===== src/rtl/bus_pkg.sv =====
// Shared definitions for the snooping bus: the command word layout, the op codes,
// the idle word and the arbiter FSM encoding.
// Used by the arbiter, the memory and the cache controllers.
package bus_pkg;

    // Word and counter widths
    localparam int unsigned BUS_W  = 11;
    localparam int unsigned ID_W   = 2;
    localparam int unsigned OP_W   = 2;
    localparam int unsigned DATA_W = 3;
    localparam int unsigned CNT_W  = 8;

    // Field bit positions inside a bus word
    localparam int unsigned FLAG_BIT = 10;
    localparam int unsigned ID_LSB   = 8;
    localparam int unsigned RSV_LSB  = 6;
    localparam int unsigned OP_LSB   = 4;
    localparam int unsigned ADDR_BIT = 3;
    localparam int unsigned DATA_LSB = 0;

    // Op codes
    localparam logic [OP_W-1:0] READ_MISS  = 2'b00;
    localparam logic [OP_W-1:0] WRITE_MISS = 2'b01;
    localparam logic [OP_W-1:0] INVALIDATE = 2'b10;
    localparam logic [OP_W-1:0] EMPTY      = 2'b11;

    // The bus idles on op=empty; all-zeros would be a read miss to address 0
    localparam logic [BUS_W-1:0] EMPTY_WORD = 11'h030;

    typedef struct packed {
        logic              flag;
        logic [ID_W-1:0]   id;
        logic [1:0]        rsv;
        logic [OP_W-1:0]   op;
        logic              addr;
        logic [DATA_W-1:0] data;
    } bus_word_t;

    typedef enum logic [1:0] {
        ST_IDLE  = 2'd0,
        ST_ISSUE = 2'd1,
        ST_WAIT  = 2'd2
    } arb_state_t;

    // Force the requester id into a command word and clear the reserved bits
    function automatic bus_word_t stamp_word(input logic [BUS_W-1:0] raw,
                                             input logic [ID_W-1:0]  id);
        bus_word_t w;
        w     = bus_word_t'(raw);
        w.id  = id;
        w.rsv = 2'b00;
        return w;
    endfunction

    // A memory reply belongs to requester id when it carries op=empty and that id
    function automatic logic is_reply_for(input logic [BUS_W-1:0] resp,
                                          input logic [ID_W-1:0]  id);
        return (resp[OP_LSB +: OP_W] == EMPTY) && (resp[ID_LSB +: ID_W] == id);
    endfunction

endpackage


===== src/rtl/bus_arbiter_rr_picker.sv =====
// rr_picker: combinational round-robin choice among pending requesters.
//   reqValid  : pending request per processor
//   lastGrant : id of the previous winner; search starts at lastGrant+1
//   winner    : one-hot winner (all zero when nobody requests)
//   anyValid  : at least one request pending
module rr_picker
    import bus_pkg::*;
#(
    parameter int unsigned N_PROC = 4
) (
    input  logic [N_PROC-1:0] reqValid,
    input  logic [ID_W-1:0]   lastGrant,
    output logic [N_PROC-1:0] winner,
    output logic              anyValid
);

    localparam int unsigned IDX_W = (N_PROC > 1) ? $clog2(N_PROC) : 1;

    logic found;

    // Walk the requesters in rotation order, the first one pending wins
    always_comb begin
        winner = '0;
        found  = 1'b0;
        for (int k = 1; k <= int'(N_PROC); k++) begin
            if (!found && reqValid[IDX_W'((int'(lastGrant) + k) % int'(N_PROC))]) begin
                winner[IDX_W'((int'(lastGrant) + k) % int'(N_PROC))] = 1'b1;
                found = 1'b1;
            end
        end
    end

    assign anyValid = |reqValid;

endmodule


===== src/rtl/bus_arbiter.sv =====
// bus_arbiter: round-robin snooping-bus arbiter in front of the shared memory.
//   clock, reset   : posedge clock, synchronous active-high reset
//   reqValid       : per-processor request pending
//   reqBus         : per-processor command words, processor i at [11i+10:11i]
//   grant          : one-hot, one-cycle pulse when a request is accepted
//   barramentoOut  : command word to memory and snoopers (EMPTY_WORD when idle)
//   memResp        : memory reply word
//   respValid      : one-cycle pulse, respWord holds the reply
//   respWord       : reply broadcast to all processors
//   timeoutErr     : one-cycle pulse when a read miss gets no reply
//   busy           : arbiter is not idle
module bus_arbiter
    import bus_pkg::*;
#(
    parameter int unsigned N_PROC  = 4,
    parameter int unsigned TIMEOUT = 8
) (
    input  logic                    clock,
    input  logic                    reset,
    input  logic [N_PROC-1:0]       reqValid,
    input  logic [BUS_W*N_PROC-1:0] reqBus,
    output logic [N_PROC-1:0]       grant,
    output logic [BUS_W-1:0]        barramentoOut,
    input  logic [BUS_W-1:0]        memResp,
    output logic                    respValid,
    output logic [BUS_W-1:0]        respWord,
    output logic                    timeoutErr,
    output logic                    busy
);

    arb_state_t       state;
    logic [ID_W-1:0]  last_grant;
    bus_word_t        latched;
    logic [CNT_W-1:0] wait_cnt;

    logic [N_PROC-1:0] pick_onehot;
    logic              pick_any;
    logic [ID_W-1:0]   win_id;
    logic [BUS_W-1:0]  win_raw;
    bus_word_t         win_cmd;
    logic              reply_match;

    rr_picker #(
        .N_PROC (N_PROC)
    ) u_picker (
        .reqValid  (reqValid),
        .lastGrant (last_grant),
        .winner    (pick_onehot),
        .anyValid  (pick_any)
    );

    // Encode the winner and pull its command word off the request bus
    always_comb begin
        win_id  = '0;
        win_raw = EMPTY_WORD;
        for (int i = 0; i < int'(N_PROC); i++) begin
            if (pick_onehot[i]) begin
                win_id  = ID_W'(i);
                win_raw = reqBus[i*BUS_W +: BUS_W];
            end
        end
    end

    assign win_cmd     = stamp_word(win_raw, win_id);
    assign reply_match = is_reply_for(memResp, latched.id);

    // Arbiter FSM; every output is registered and pulses default low each cycle
    always_ff @(posedge clock) begin
        if (reset) begin
            state         <= ST_IDLE;
            last_grant    <= ID_W'(N_PROC - 1);
            latched       <= bus_word_t'(EMPTY_WORD);
            wait_cnt      <= '0;
            grant         <= '0;
            barramentoOut <= EMPTY_WORD;
            respValid     <= 1'b0;
            respWord      <= '0;
            timeoutErr    <= 1'b0;
            busy          <= 1'b0;
        end else begin
            grant         <= '0;
            respValid     <= 1'b0;
            timeoutErr    <= 1'b0;
            barramentoOut <= EMPTY_WORD;

            case (state)
                ST_IDLE: begin
                    busy <= 1'b0;
                    if (pick_any) begin
                        grant      <= pick_onehot;
                        last_grant <= win_id;
                        latched    <= win_cmd;
                        // An empty op is acknowledged but never reaches the bus
                        if (win_cmd.op != EMPTY) begin
                            state         <= ST_ISSUE;
                            barramentoOut <= win_cmd;
                            busy          <= 1'b1;
                        end
                    end
                end

                ST_ISSUE: begin
                    if (latched.op == READ_MISS) begin
                        state    <= ST_WAIT;
                        wait_cnt <= '0;
                        busy     <= 1'b1;
                    end else begin
                        state <= ST_IDLE;
                        busy  <= 1'b0;
                    end
                end

                ST_WAIT: begin
                    // A reply on the last counted cycle still wins over the timeout
                    if (reply_match) begin
                        respWord  <= memResp;
                        respValid <= 1'b1;
                        state     <= ST_IDLE;
                        busy      <= 1'b0;
                    end else if (wait_cnt == CNT_W'(TIMEOUT - 1)) begin
                        timeoutErr <= 1'b1;
                        state      <= ST_IDLE;
                        busy       <= 1'b0;
                    end else begin
                        wait_cnt <= wait_cnt + CNT_W'(1);
                    end
                end

                default: begin
                    state <= ST_IDLE;
                    busy  <= 1'b0;
                end
            endcase
        end
    end

endmodule


===== config.mk =====
export PLATFORM = ihp-sg13g2
export DESIGN_NAME = bus_arbiter
export DESIGN_NICKNAME = d
export VERILOG_FILES = /design/src/rtl/bus_pkg.sv /design/src/rtl/bus_arbiter_rr_picker.sv /design/src/rtl/bus_arbiter.sv
export SDC_FILE = /design/constraint.sdc
export NUM_CORES = 1
export LEC_CHECK = 0
export BUFFER_PORTS_ARGS = -buffer_cell sg13g2_buf_2
export CAP_MARGIN = 30
export CORE_MARGIN = 17
export CORE_UTILIZATION = 52
export CTS_CLUSTER_DIAMETER = 150
export DETAILED_ROUTE_END_ITERATION = 8
export PLACE_DENSITY = 0.95
export SYNTH_ARGS = -nofsm -noshare
export SYNTH_HDL_FRONTEND = slang
export SYNTH_SLANG_ARGS = --single-unit

===== constraint.sdc =====
create_clock -name clock -period 2.7 [get_ports clock]
set_input_delay 0.81 -clock clock [delete_from_list [all_inputs] [get_ports clock]]
set_output_delay 0.81 -clock clock [all_outputs]
set_load 0.01 [all_outputs]

# Yosys cells after proc, flatten, opt, wreduce, memory -nomap -nowiden
# Cells that the tools add are included.
# totals
reg_bits	45
input_bits	61
ram_bits	0
output_inout_bits	29
wordCells	119
romBits	0
latchBits	0
memories	0
# classes
magnitude_cmp	8
n_shift	0
muxes	52
n_div	0
n_eq_ne	12
bitwise_logic	7
n_reduce_logical	23
multipliers	0
addsub	5
# ops
op	count
$mux 11	4
$mux 8	3
$mux 1	23
$lt 2x4->1 const B	4
$mux 4	4
$pmux 8 s2	1
$mux 2	7
$ne 2x2->1 const B	6
$or 4x4->4	3
$add 8x1->8 const B	1
$bmux 1 s2	4
$demux 1 s2	4
$eq 8x3->1 const B	1
$ge 2x1->1 const B	4
$logic_and 1x1->1	8
$reduce_or 4->1	2
$pmux 2 s3	1
$reduce_or 3->1	2
$add 2x1->2 const B	2
$add 2x2->2 const B	2
$eq 2x2->1 const B	2
$logic_not 2->1	2
$not 1->1	4
$reduce_and 2->1	2
9 further kinds	11

# Longest topological paths before layout
# Gate-level depths: netlist of the first run.
# depth
word_depth	22
ltp_mapped	6
ltp_nobuf	5

# Modules after synthesis
# A second synthesis of the first run with hierarchy kept.
# unflattened
hier_cells	243
hier_area_um2	3953.1
# by_module_without_submodules
module	seq_area_each_um2	area_per_inst_um2	cells_each	instances
bus_arbiter	2106.5	3820.6	228	1
rr_picker	0.0	132.5	15	1

# Worst setup path before layout of the first run
# No wires, ideal clock.
# synth_timing
kind	input port to flip-flop
from	input port memResp[8]
to	register wait_cnt[4]
required_time_ns	2.578
cell_stages	5
arrival_ns	1.450
setup_slack_ns	1.128
n_path_buf	0
setup_ns	0.122
path_cell_list	xor2_1 -> o21ai_1 -> nor3_1 -> mux2_1 -> nor2_1
# synth_via
elab_chain_cells	4
# synth_rtl
item	line	source
start: declaration	bus_arbiter.sv:24	input logic [BUS_W-1:0] memResp,
$eq 2x2->1	bus_pkg.sv:58	return (resp[OP_LSB +: OP_W] == EMPTY) && (resp[ID_LSB +: ID_W] == id);
$logic_and 1x1->1	bus_pkg.sv:58	
$ne 2x2->1 (no line)	n/a	
$reduce_and 4->1 (no line)	n/a	
end signal: assignment	bus_arbiter.sv:125	wait_cnt <= wait_cnt + CNT_W'(1);
end: declaration	bus_arbiter.sv:34	logic [CNT_W-1:0] wait_cnt;
# No other way between the ends.
# A chain may end at the register's enable or synchronous reset.

# Worst setup path in the final report of the first run
# layout_timing
from	input port memResp[8]
to	register respWord[8]
# layout_via
elab_chain_cells	3
# layout_rtl
item	line	source
$eq 2x2->1	bus_pkg.sv:58	
$logic_and 1x1->1	bus_pkg.sv:58	
$reduce_and 2->1 (no line)	n/a	
end signal: assignment	bus_arbiter.sv:116	respWord <= memResp;
end: declaration	bus_arbiter.sv:26	output logic [BUS_W-1:0] respWord,
# Parallel ways exist; a longest one is shown, timed or not.

==> results of run 1 <==
==> synthesized netlist by cell type <==
| cell type | number |
|---|---|
| sg13g2_mux2_1 | 2 |
| sg13g2_nor2b_1 | 4 |
| sg13g2_buf_2 | 2 |
| sg13g2_nand3_1 | 7 |
| sg13g2_or3_1 | 2 |
| sg13g2_a221oi_1 | 1 |
| sg13g2_nand3b_1 | 5 |
| sg13g2_nor2_1 | 19 |
| sg13g2_nand2_1 | 27 |
| sg13g2_tielo | 1 |
| sg13g2_nor3_1 | 9 |
| sg13g2_buf_1 | 10 |
| sg13g2_nor4_2 | 2 |
| sg13g2_or4_1 | 1 |
| sg13g2_nand2b_1 | 4 |
| sg13g2_inv_1 | 11 |
| sg13g2_and2_1 | 2 |
| sg13g2_nor4_1 | 3 |
| sg13g2_a21o_1 | 2 |
| sg13g2_nor3_2 | 2 |
| sg13g2_a21oi_1 | 20 |
| sg13g2_a22oi_1 | 6 |
| sg13g2_or2_1 | 1 |
| sg13g2_o21ai_1 | 11 |
| sg13g2_and3_1 | 3 |
| sg13g2_nand4_1 | 3 |
| sg13g2_nor2_2 | 1 |
| sg13g2_dfrbpq_1 | 39 |
| sg13g2_xor2_1 | 1 |
| sg13g2_tiehi | 1 |
==> flip-flops by register name, summed over array words and instances, names as in the netlist <==
register / cells
timeoutErr: 1
busy: 1
last_grant: 2
latched: 3
respWord: 11
grant: 2
wait_cnt: 8
respValid: 1
state: 2
barramentoOut: 8
==> stage by stage <==
stage	hold WS, ns	setup slack, ns	util	std cells
2_1_floorplan	0.2857	1.128	-	244
4_1_cts	0.2926	0.9990	0.7045	302
6_report	0.2880	0.9830	0.7045	302
3_5_place_dp	0.2817	0.7717	0.6820	292
5_1_grt	0.3116	0.8900	0.7045	302
3_3_place_gp	0.2726	0.8144	0.6820	292
==> final cells by class <==
class | instances | area, um^2 | share of cell area
tie cells | 44 | 319.3 | 0.07480
repair buffers | 60 | 533.4 | 0.1249
flip-flops and latches | 39 | 1911 | 0.4475
inverters | 11 | 59.88 | 0.01402
clock buffers | 9 | 130.6 | 0.03060
multi-input cells | 138 | 1310 | 0.3068
clock inverters | 1 | 5.443 | 0.001275
==> cell families (layout without fill, tap and decap cells) <==
| group | count (synthesis) | count (layout) |
|---|---|---|
| buffers and inverters | 23 | 81 |
| other | 2 | 44 |
| muxes | 2 | 2 |
| xor gates and xnor gates | 1 | 1 |
| DFF | 39 | 39 |
| and+or+nand+nor | 95 | 95 |
| AOI/OAI and AO/OA | 40 | 40 |
==> worst max-delay path, stage by stage <==
cell and delay, ns:
sg13g2_buf_2 0.07, sg13g2_xor2_1 0.19, sg13g2_or3_1 0.17, sg13g2_buf_1 0.20, sg13g2_buf_1 0.21, sg13g2_nand2_1 0.10, sg13g2_a21oi_1 0.08
==> routing by layer <==
layer   GRT usage  part of all wire  wire [um]  vias to the layer above
Metal5          0                 0          0                        -
Metal4          0             0.025        154                        0
Metal3    0.09712              0.39       2425                       33
Metal2     0.1996              0.59       3649                      687
Metal1          -                 -          -                      874
==> where the power goes <==
group | switching [W] | internal (W)
clock | 0.000118 | 0.000123
sequential | 0.00000661 | 0.000795
combinational | 0.0000454 | 0.0000314
total | 0.000170 | 0.000949
==> worst min-delay path by stage <==
stage                           start     endpoint  slack [ns]  depth (start not counted)
after floorplan            latched[8]   latched[8]        0.29                          2
after global placement    respWord[9]  respWord[9]        0.27                          1
after detailed placement  respWord[9]  respWord[9]        0.28                          1
after CTS                 respWord[9]  respWord[9]        0.29                          1
after global routing      respWord[9]  respWord[9]        0.31                          1
final                     respWord[9]  respWord[9]        0.29                          1
==> impl_metrics.csv, run 1 <==
group,metric,value,unit
outcome,run_status,"finished clean",
cells_and_area,drive_gt1_frac,0.2252,
sta,worstMarginPinSlew,0.3688,ns
pwr,power_leakage,130.0,nW
synthesis,post_synth_xor_area_fraction,0.004288,
floorplanning,rows,20,
synthesis,complex_gate_fraction_of_the_synthesized_area,0.1141,
cts,insertion_delay,0.22,ns
floorplanning,ports,90,
sta,timing.fmax,0.5824,GHz
placed_design,dpl_cell_area,4133,um^2
setup_path,critical_path_data_arrival_time,1.81,ns
placed_design,port-buffer-count,54,
synthesis,ys.warnings.count,1,
cts,root_buffer,"sg13g2_buf_4",
floorplanning,dieArea,13150,um^2
sta,final.min_clock_period,1.717,ns
sta,finalCritPeriodShare,0.6359,
cts,post_cts_hold_buffer_count,0,
job,maxCapViolations,0,
sta,report.final.hold_viol_count,0,
grt,first_global_vias,1604,
drt,route.detailed.wl_per_inst,20.62,um
cells_and_area,number_of_antenna_diodes,0,
sta,totalNegativeSetupSlack,0,ns
cts,clk_transition_reported_paths,0.04,ns
grt,grt_pass1_wl,9.986,mm
cells_and_area,fillerInstances,304,
cts,clock_sinks,39,
grt,grt_antenna_before_repair,0,
synthesis,synth_top_area_frac,0.5643,
cells_and_area,final_design_area_no_fill,4269,um^2
synthesis,synth-simple-area-share,0.2578,
pwr,worst_ir_drop_vdd,1935,uV
setup_path,cp_data_required_time,2.80,ns
cells_and_area,nets_final,364,
placed_design,gp_congestion,0.5101,
setup_path,worstSetupPathType,"input pin to register",
sta,timing.final.max_slew_violations,0,
grt,grt_max_degree,9,
setup_path,setup.worst_path.start,"memResp[8]",
setup_path,timing.critical_path.fanout_max,8,
pwr,power.density,262.3,nW/um^2
setup_path,r2r-start,"state[1]",
setup_path,r2r_end,"barramentoOut[1]",
cells_and_area,most_common_library_cell_in_the_layout_ignoring_fill_and_taps,"sg13g2_buf_2",
drt,total_routed_wirelength,6.228,mm
sta,report.final.setup_viol,0,
setup_path,setup.worst_path.end,"respWord[8]",
cts,resized_gates_after_cts,0,
synthesis,cell_taking_the_most_area_after_synthesis,"sg13g2_dfrbpq_1",
cts,post-cts-setup-buffers,0,
cells_and_area,area_delta_synth_final,26.10,%
setup_path,critPathCaptureType,"register",
floorplanning,die_w,114.7,um
floorplanning,core_area,6060,um^2
setup_path,worstSetupStartpointType,"input pin",
placed_design,dp_hpwl,5.021,mm
floorplanning,die_height,114.7,um
floorplanning,starting_density_of_the_core,0.5587,
synthesis,synth_top_cells_by_area,"sg13g2_dfrbpq_1, sg13g2_nand2_1, sg13g2_a21oi_1",
sta,drv_fanout,0,
synthesis,syn_area_per_cell,16.76,um^2
cells_and_area,layout_common_cells,"sg13g2_buf_2, sg13g2_dfrbpq_1, sg13g2_tiehi",
synthesis,synthesis.area,3386,um^2
grt,grt_usage,0.07105,
drt,first_iter_violations,119,
synthesis,synth-seq-cells,39,
pwr,p_total,0.001120,W
drt,vias,1594,
synthesis,netlist-cell-type-count,30,
setup_path,worst-r2r-setup-slack,1.40,ns
cts,cts_tree,"built",
drt,dr.pass1.iters,4,
synthesis,synth_seq_area_share,0.5643,
drt,drc,0,
synthesis,dominant_combinational_cell_family_by_area_after_synthesis,"simple AND/OR/NAND/NOR gates",
cts,clockBufferDepth,2,
cts,cts_made_buffers,9,
cts,clock_tree.htree_level_count,3,
sta,fin_worst_skew,0.005226,ns
synthesis,synth.mux.area_fraction,0.01072,
drt,detail-route-antenna-nets,0,
sta,timing.slew.headroom,0.8529,
drt,via_per_inst,5.278,
sta,grt_setup_unrepaired,"no",
min_path,class_of_the_tightest_hold_or_removal_check,"register to register",
floorplanning,tap_cells,0,
grt,grt_remaining_overflow,0,
setup_path,reg2regPathDepth,5,
synthesis,synthesis.instances,202,
No activity file was read; power rests on OpenSTA's default activity.
==> inputs of run 2 (changes only) <==
--- a/config.mk
+++ b/config.mk
@@ -8,10 +8,10 @@
 export BUFFER_PORTS_ARGS = -buffer_cell sg13g2_buf_2
 export CAP_MARGIN = 30
 export CORE_MARGIN = 17
-export CORE_UTILIZATION = 52
+export CORE_UTILIZATION = 48
 export CTS_CLUSTER_DIAMETER = 150
 export DETAILED_ROUTE_END_ITERATION = 8
-export PLACE_DENSITY = 0.95
+export PLACE_DENSITY = 0.91
 export SYNTH_ARGS = -nofsm -noshare
 export SYNTH_HDL_FRONTEND = slang
 export SYNTH_SLANG_ARGS = --single-unit
==> constraint.sdc (replaced) <==
create_clock -name clock -period 1.7 [get_ports clock]
set_input_delay 0.51 -clock clock [delete_from_list [all_inputs] [get_ports clock]]
set_output_delay 0.51 -clock clock [all_outputs]
set_load 0.01 [all_outputs]
==> impl_metrics.csv, run 2 (same netlist as run 1, synthesis figures left out) <==
group,metric,value,unit
cts,post_cts_hold_buffer_count,0,
pwr,power_leakage,162.7,nW
cells_and_area,drive_gt1_frac,0.2310,
setup_path,worstSetupStartpointType,"input pin",
setup_path,critical_path_data_arrival_time,1.41,ns
setup_path,worstSetupPathType,"input pin to register",
drt,total_routed_wirelength,6.437,mm
drt,via_per_inst,5.439,
min_path,worst_hold_path_endpoint,"respWord[9]",
setup_path,cell_chain_of_the_critical_path,"buf_2, nor4_1, nand2b_1, nor4_2, a22oi_1, nor2_1",
floorplanning,starting_density_of_the_core,0.5107,
pwr,cellInternalPower,0.001508,W
drt,dr.pass1.iters,4,
setup_path,r2r_end,"barramentoOut[2]",
min_path,class_of_the_tightest_hold_or_removal_check,"register to register",
floorplanning,core_area,6630,um^2
drt,metal4_layer_wire_length_in_the_routed_design,373,um
pwr,pwr-share-seq,0.715,
cells_and_area,reg.largest.list,"respWord: 11 flops, barramentoOut: 8 flops, wait_cnt: 8 flops",
cts,resized_gates_after_cts,0,
drt,route.detailed.wl_per_inst,21.24,um
cells_and_area,flip_flop_count_of_the_largest_register_after_layout,11,
grt,grt_remaining_overflow,0,
job,maxCapViolations,0,
drt,length_of_routed_wiring_on_metal2,3.747,mm
sta,report.final.hold_viol_count,0,
cts,clock_sinks,39,
setup_path,cp_data_required_time,1.79,ns
placed_design,port-buffer-count,54,
pwr,clockPowerShare,0.216,
grt,first_global_vias,1578,
pwr,power.density,414.4,nW/um^2
sta,report.final.setup_viol,0,
grt,grt_pass1_wl,9.943,mm
cts,post-cts-setup-buffers,0,
sta,drv_fanout,0,
drt,detail-route-antenna-nets,0,
drt,first_iter_violations,98,
sta,grt_setup_unrepaired,"no",
sta,worstMarginPinSlew,0.3554,ns
sta,totalNegativeSetupSlack,0,ns
setup_path,reg2regPathDepth,5,
setup_path,r2r-start,"state[1]",
placed_design,dp_hpwl,5.198,mm
cells_and_area,fillerInstances,360,
pwr,worst_ir_drop_vdd,3520,uV
pwr,p_sw_frac,0.1524,
cells_and_area,nets_final,365,
setup_path,worst-r2r-setup-slack,0.46,ns
setup_path,critPathSlowestCell,"sg13g2_nor4_2",
floorplanning,die_w,118.0,um
setup_path,slowest_delay,0.31,ns
cells_and_area,area_delta_synth_final,26.85,%
cts,cts_made_buffers,9,
cells_and_area,layout_common_cells,"sg13g2_buf_2, sg13g2_dfrbpq_1, sg13g2_tiehi",
outcome,run_status,"finished clean",
cts,insertion_delay,0.22,ns
pwr,power.combinational.fraction,0.068,
grt,grt_antenna_before_repair,0,
cts,root_buffer,"sg13g2_buf_4",
min_path,timing.hold.worst_path_depth,1,
cells_and_area,registers.top_by_ff_count,"respWord",
floorplanning,rows,21,
sta,fin_worst_skew,0.004588,ns
sta,final.setup.worst_slack,0.3830,ns
setup_path,timing.critical_path.fanout_max,8,
cts,clockBufferDepth,2,
sta,timing.slew.headroom,0.8582,
grt,grt_max_degree,9,
sta,finalCritPeriodShare,0.7747,
cts,clk_transition_reported_paths,0.04,ns
drt,vias,1648,
setup_path,critPathCaptureType,"register",
floorplanning,dieArea,13920,um^2
cells_and_area,most_common_library_cell_in_the_layout_ignoring_fill_and_taps,"sg13g2_buf_2",
drt,metal3RoutedLength,2.299,mm
floorplanning,ports,90,
pwr,switching_power_total,0.0002713,W
sta,timing.hold.ws,0.2817,ns
sta,timing.final.max_slew_violations,0,
placed_design,place_worst_setup_slack,0.1517,ns
pwr,p_total,0.001780,W
floorplanning,die_height,118.0,um
drt,drc,0,
cells_and_area,number_of_antenna_diodes,0,
grt,grt_usage,0.06539,
sta,final.min_clock_period,1.317,ns
floorplanning,tap_cells,0,
min_path,timing.hold.worst.start,"respWord[9]",
cts,clock_tree.htree_level_count,3,
placed_design,gp_congestion,0.5049,
cts,cts_tree,"built",
sta,timing.fmax,0.7593,GHz
run 2: changes by cell type in the layout (fill, tap and decap cells not counted):
cell          delta
sg13g2_buf_2     +1
sg13g2_buf_8     +1
sg13g2_buf_1     -1
run 2: metal layers:
metal / vias to the layer above / track usage / part of all wire
Metal1: 880 / - / -
Metal5: - / 0 / 0.0026
Metal3: 68 / 0.08715 / 0.36
Metal4: 3 / 0 / 0.058
Metal2: 697 / 0.1873 / 0.58
run 2: worst max path at each step:
stage               cells past startpoint   startpoint                end  slack [ns]
CTS                                     6  reqValid[3]   barramentoOut[2]        0.39
finish                                  6  reqValid[3]   barramentoOut[2]        0.38
global placement                        6  reqValid[3]   barramentoOut[1]        0.22
detailed placement                      6  reqValid[3]   barramentoOut[2]        0.15
floorplan                               5   memResp[8]        wait_cnt[4]        0.43
global route                            6  reqValid[3]  barramentoOut[10]        0.30
run 2: stage by stage:
step,utilization,area [um^2],instances
global placement,0.6273,4159,293
floorplan,-,3690,244
global route,0.6478,4295,303
finish,0.6478,4295,303
CTS,0.6478,4295,303
detailed placement,0.6273,4159,293
run 2: power groups by stage:
stage,sequential [W],combinational (W),clock [W]
final,0.00127,0.000122,0.000385
after global routing,0.00127,0.000137,0.000439
after CTS,0.00127,0.000120,0.000399
after detailed placement,0.00129,0.000120,0
after global placement,0.00129,0.000116,0
after floorplan,0.00129,0.0000692,0
run 2: cell type report:
cell class                 instances  area (um^2)  area share
timing repair buffer              61        558.8      0.1301
multi-input combinational        138         1310      0.3050
clock buffer                       9        130.6     0.03042
inverter                          11        59.88     0.01394
clock inverter                     1        5.443    0.001267
tie                               44        319.3     0.07436
sequential                        39         1911      0.4449
run 2: worst max-delay path: cells and delay by family:
family	cells	cell delay, ns
AND/OR/NAND/NOR	4	0.68
AO/OA/AOI/OAI	1	0.15
buffers and inverters	1	0.08
==> inputs of run 3 (changes only) <==
--- a/config.mk
+++ b/config.mk
@@ -8,10 +8,10 @@
 export BUFFER_PORTS_ARGS = -buffer_cell sg13g2_buf_2
 export CAP_MARGIN = 30
 export CORE_MARGIN = 17
-export CORE_UTILIZATION = 48
+export CORE_UTILIZATION = 43
 export CTS_CLUSTER_DIAMETER = 150
 export DETAILED_ROUTE_END_ITERATION = 8
-export PLACE_DENSITY = 0.91
+export PLACE_DENSITY = 0.87
 export SYNTH_ARGS = -nofsm -noshare
 export SYNTH_HDL_FRONTEND = slang
 export SYNTH_SLANG_ARGS = --single-unit
==> constraint.sdc (replaced) <==
create_clock -name clock -period 1.2 [get_ports clock]
set_input_delay 0.36 -clock clock [delete_from_list [all_inputs] [get_ports clock]]
set_output_delay 0.36 -clock clock [all_outputs]
set_load 0.01 [all_outputs]
==> impl_metrics.csv, run 3 (same netlist as run 1, synthesis figures left out) <==
group,metric,value,unit
grt,first_global_vias,1695,
drt,via_per_inst,5.199,
cells_and_area,reg.largest.list,"respWord: 11 flops, barramentoOut: 8 flops, wait_cnt: 8 flops",
setup_path,critical_path_data_arrival_time,1.23,ns
grt,grt.metal2_usage,0.1754,
cts,root_buffer,"sg13g2_buf_4",
pwr,power.density,577.0,nW/um^2
min_path,timing.hold.worst_path_depth,1,
placed_design,dpl_cell_area,4277,um^2
setup_path,r2r-start,"wait_cnt[0]",
setup_path,setup.worst_path.start,"wait_cnt[0]",
cts,clk_transition_reported_paths,0.04,ns
sta,timing.fmax,0.8896,GHz
placed_design,dp_hpwl,5.395,mm
setup_path,reg2regPathDepth,5,
sta,grt_setup_unrepaired,"no",
sta,drv_fanout,0,
sta,timing.final.max_slew_violations,0,
cells_and_area,most_common_library_cell_in_the_layout_ignoring_fill_and_taps,"sg13g2_buf_2",
drt,dr.pass1.iters,4,
setup_path,worstSetupPathType,"register to register",
drt,route.detailed.wl_per_inst,21.25,um
drt,detail-route-antenna-nets,0,
floorplanning,tap_cells,0,
drt,drc,0,
grt,groute.layer.metal3.usage,0.08437,
cts,clock_sinks,39,
drt,first_iter_violations,108,
floorplanning,die_w,122.7,um
grt,grt_remaining_overflow,0,
cts,cts_made_buffers,9,
pwr,power_leakage,202.7,nW
placed_design,gp_congestion,0.4908,
setup_path,setup.worst_path.end,"wait_cnt[7]",
cells_and_area,final_util,0.6023,
setup_path,worst-r2r-setup-slack,0.08,ns
grt,grt_usage,0.06197,
cts,clockBufferDepth,2,
grt,grt_pass1_wl,10.63,mm
grt,grt_max_degree,9,
cells_and_area,final_design_area_no_fill,4424,um^2
setup_path,critPathCaptureType,"register",
min_path,timing.hold.worst.start,"respWord[9]",
cts,clock_tree.htree_level_count,3,
min_path,class_of_the_tightest_hold_or_removal_check,"register to register",
setup_path,timing.critical_path.fanout_max,6,
placed_design,port-buffer-count,54,
sta,timing.slew.headroom,0.8997,
cts,post-cts-setup-buffers,0,
grt,busiest_layer,"Metal2",
placed_design,dp_cells,307,
cells_and_area,number_of_antenna_diodes,0,
pwr,worst_ir_drop_vdd,3715,uV
floorplanning,core_area,7345,um^2
sta,report.final.setup_viol,0,
cts,insertion_delay,0.23,ns
cells_and_area,layout_common_cells,"sg13g2_buf_2, sg13g2_dfrbpq_1, sg13g2_tiehi",
cells_and_area,drive_gt1_frac,0.2429,
sta,finalCritPeriodShare,0.9367,
drt,vias,1648,
sta,totalNegativeSetupSlack,0,ns
floorplanning,die_height,122.7,um
drt,total_routed_wirelength,6.736,mm
cts,cts_tree,"built",
sta,worstMarginPinSlew,0.2516,ns
setup_path,cp_data_required_time,1.31,ns
sta,report.final.hold_viol_count,0,
sta,fin_worst_skew,0.005984,ns
floorplanning,dieArea,15060,um^2
cells_and_area,nets_final,379,
cells_and_area,registers.top_by_ff_count,"respWord",
cells_and_area,fillerInstances,398,
floorplanning,starting_density_of_the_core,0.4610,
grt,globalRoutemetal4Util,0,
floorplanning,rows,22,
sta,final.min_clock_period,1.124,ns
job,maxCapViolations,0,
cells_and_area,area_delta_synth_final,30.65,%
cells_and_area,flip_flop_count_of_the_largest_register_after_layout,11,
cells_and_area,final_cells,317,
outcome,run_status,"finished clean",
setup_path,worstSetupStartpointType,"register",
setup_path,r2r_end,"wait_cnt[7]",
grt,grt_antenna_before_repair,0,
floorplanning,ports,90,
[run 3: power breakdown]
| part | switching, W | internal (W) | total [W] |
|---|---|---|---|
| clock network | 0.000285 | 0.000277 | 0.000562 |
| logic | 0.000106 | 0.0000816 | 0.000188 |
| registers | 0.0000144 | 0.00179 | 0.00180 |
| total | 0.000406 | 0.00215 | 0.00255 |
[run 3: worst max-delay path: stages (launching register included)]
cell and delay, ns:
sg13g2_dfrbpq_1 0.23, sg13g2_nand3_1 0.25, sg13g2_nor3_2 0.18, sg13g2_nand2_1 0.10, sg13g2_mux2_1 0.15, sg13g2_a21o_1 0.10
[run 3: routing by layer]
layer / wire (um) / up-vias
Metal1: - / 903
Metal2: 4109 / 716
Metal3: 2522 / 29
Metal4: 104 / 0
Metal5: 0 / -
[run 3: worst min path at each step]
stage / to / slack, ns
2_1_floorplan: latched[8] / 0.29
3_3_place_gp: respWord[9] / 0.27
3_5_place_dp: respWord[9] / 0.27
4_1_cts: respWord[9] / 0.29
5_1_grt: respWord[0] / 0.29
6_report: respWord[9] / 0.28
[run 3: final cells by class]
cell class / count / area (um^2) / area share
Tie cell: 44 / 319.3 / 0.07219
Multi-Input combinational cell: 138 / 1321 / 0.2986
Timing Repair Buffer: 75 / 676.8 / 0.1530
Clock inverter: 1 / 5.443 / 0.001231
Sequential cell: 39 / 1911 / 0.4319
Clock buffer: 9 / 130.6 / 0.02953
Inverter: 11 / 59.88 / 0.01354
[run 3: metrics by stage]
| stage | hold WS (ns) | worst slack (ns) | total power (W) |
|---|---|---|---|
| 2_1_floorplan | 0.2857 | 0.07795 | 0.001922 |
| 3_3_place_gp | 0.2686 | -0.04108 | 0.002000 |
| 3_5_place_dp | 0.2739 | -0.05994 | 0.002008 |
| 4_1_cts | 0.2868 | 0.04721 | 0.002561 |
| 5_1_grt | 0.2879 | 0.001245 | 0.002634 |
| 6_report | 0.2843 | 0.07594 | 0.002553 |
[run 3: repair_timing]
| item | in CTS | in global routing |
|---|---|---|
| gates resized for setup | 0 | 1 |
| hold buffers | 0 | 0 |
| endpoints found under the setup margin | 0 | 5 |
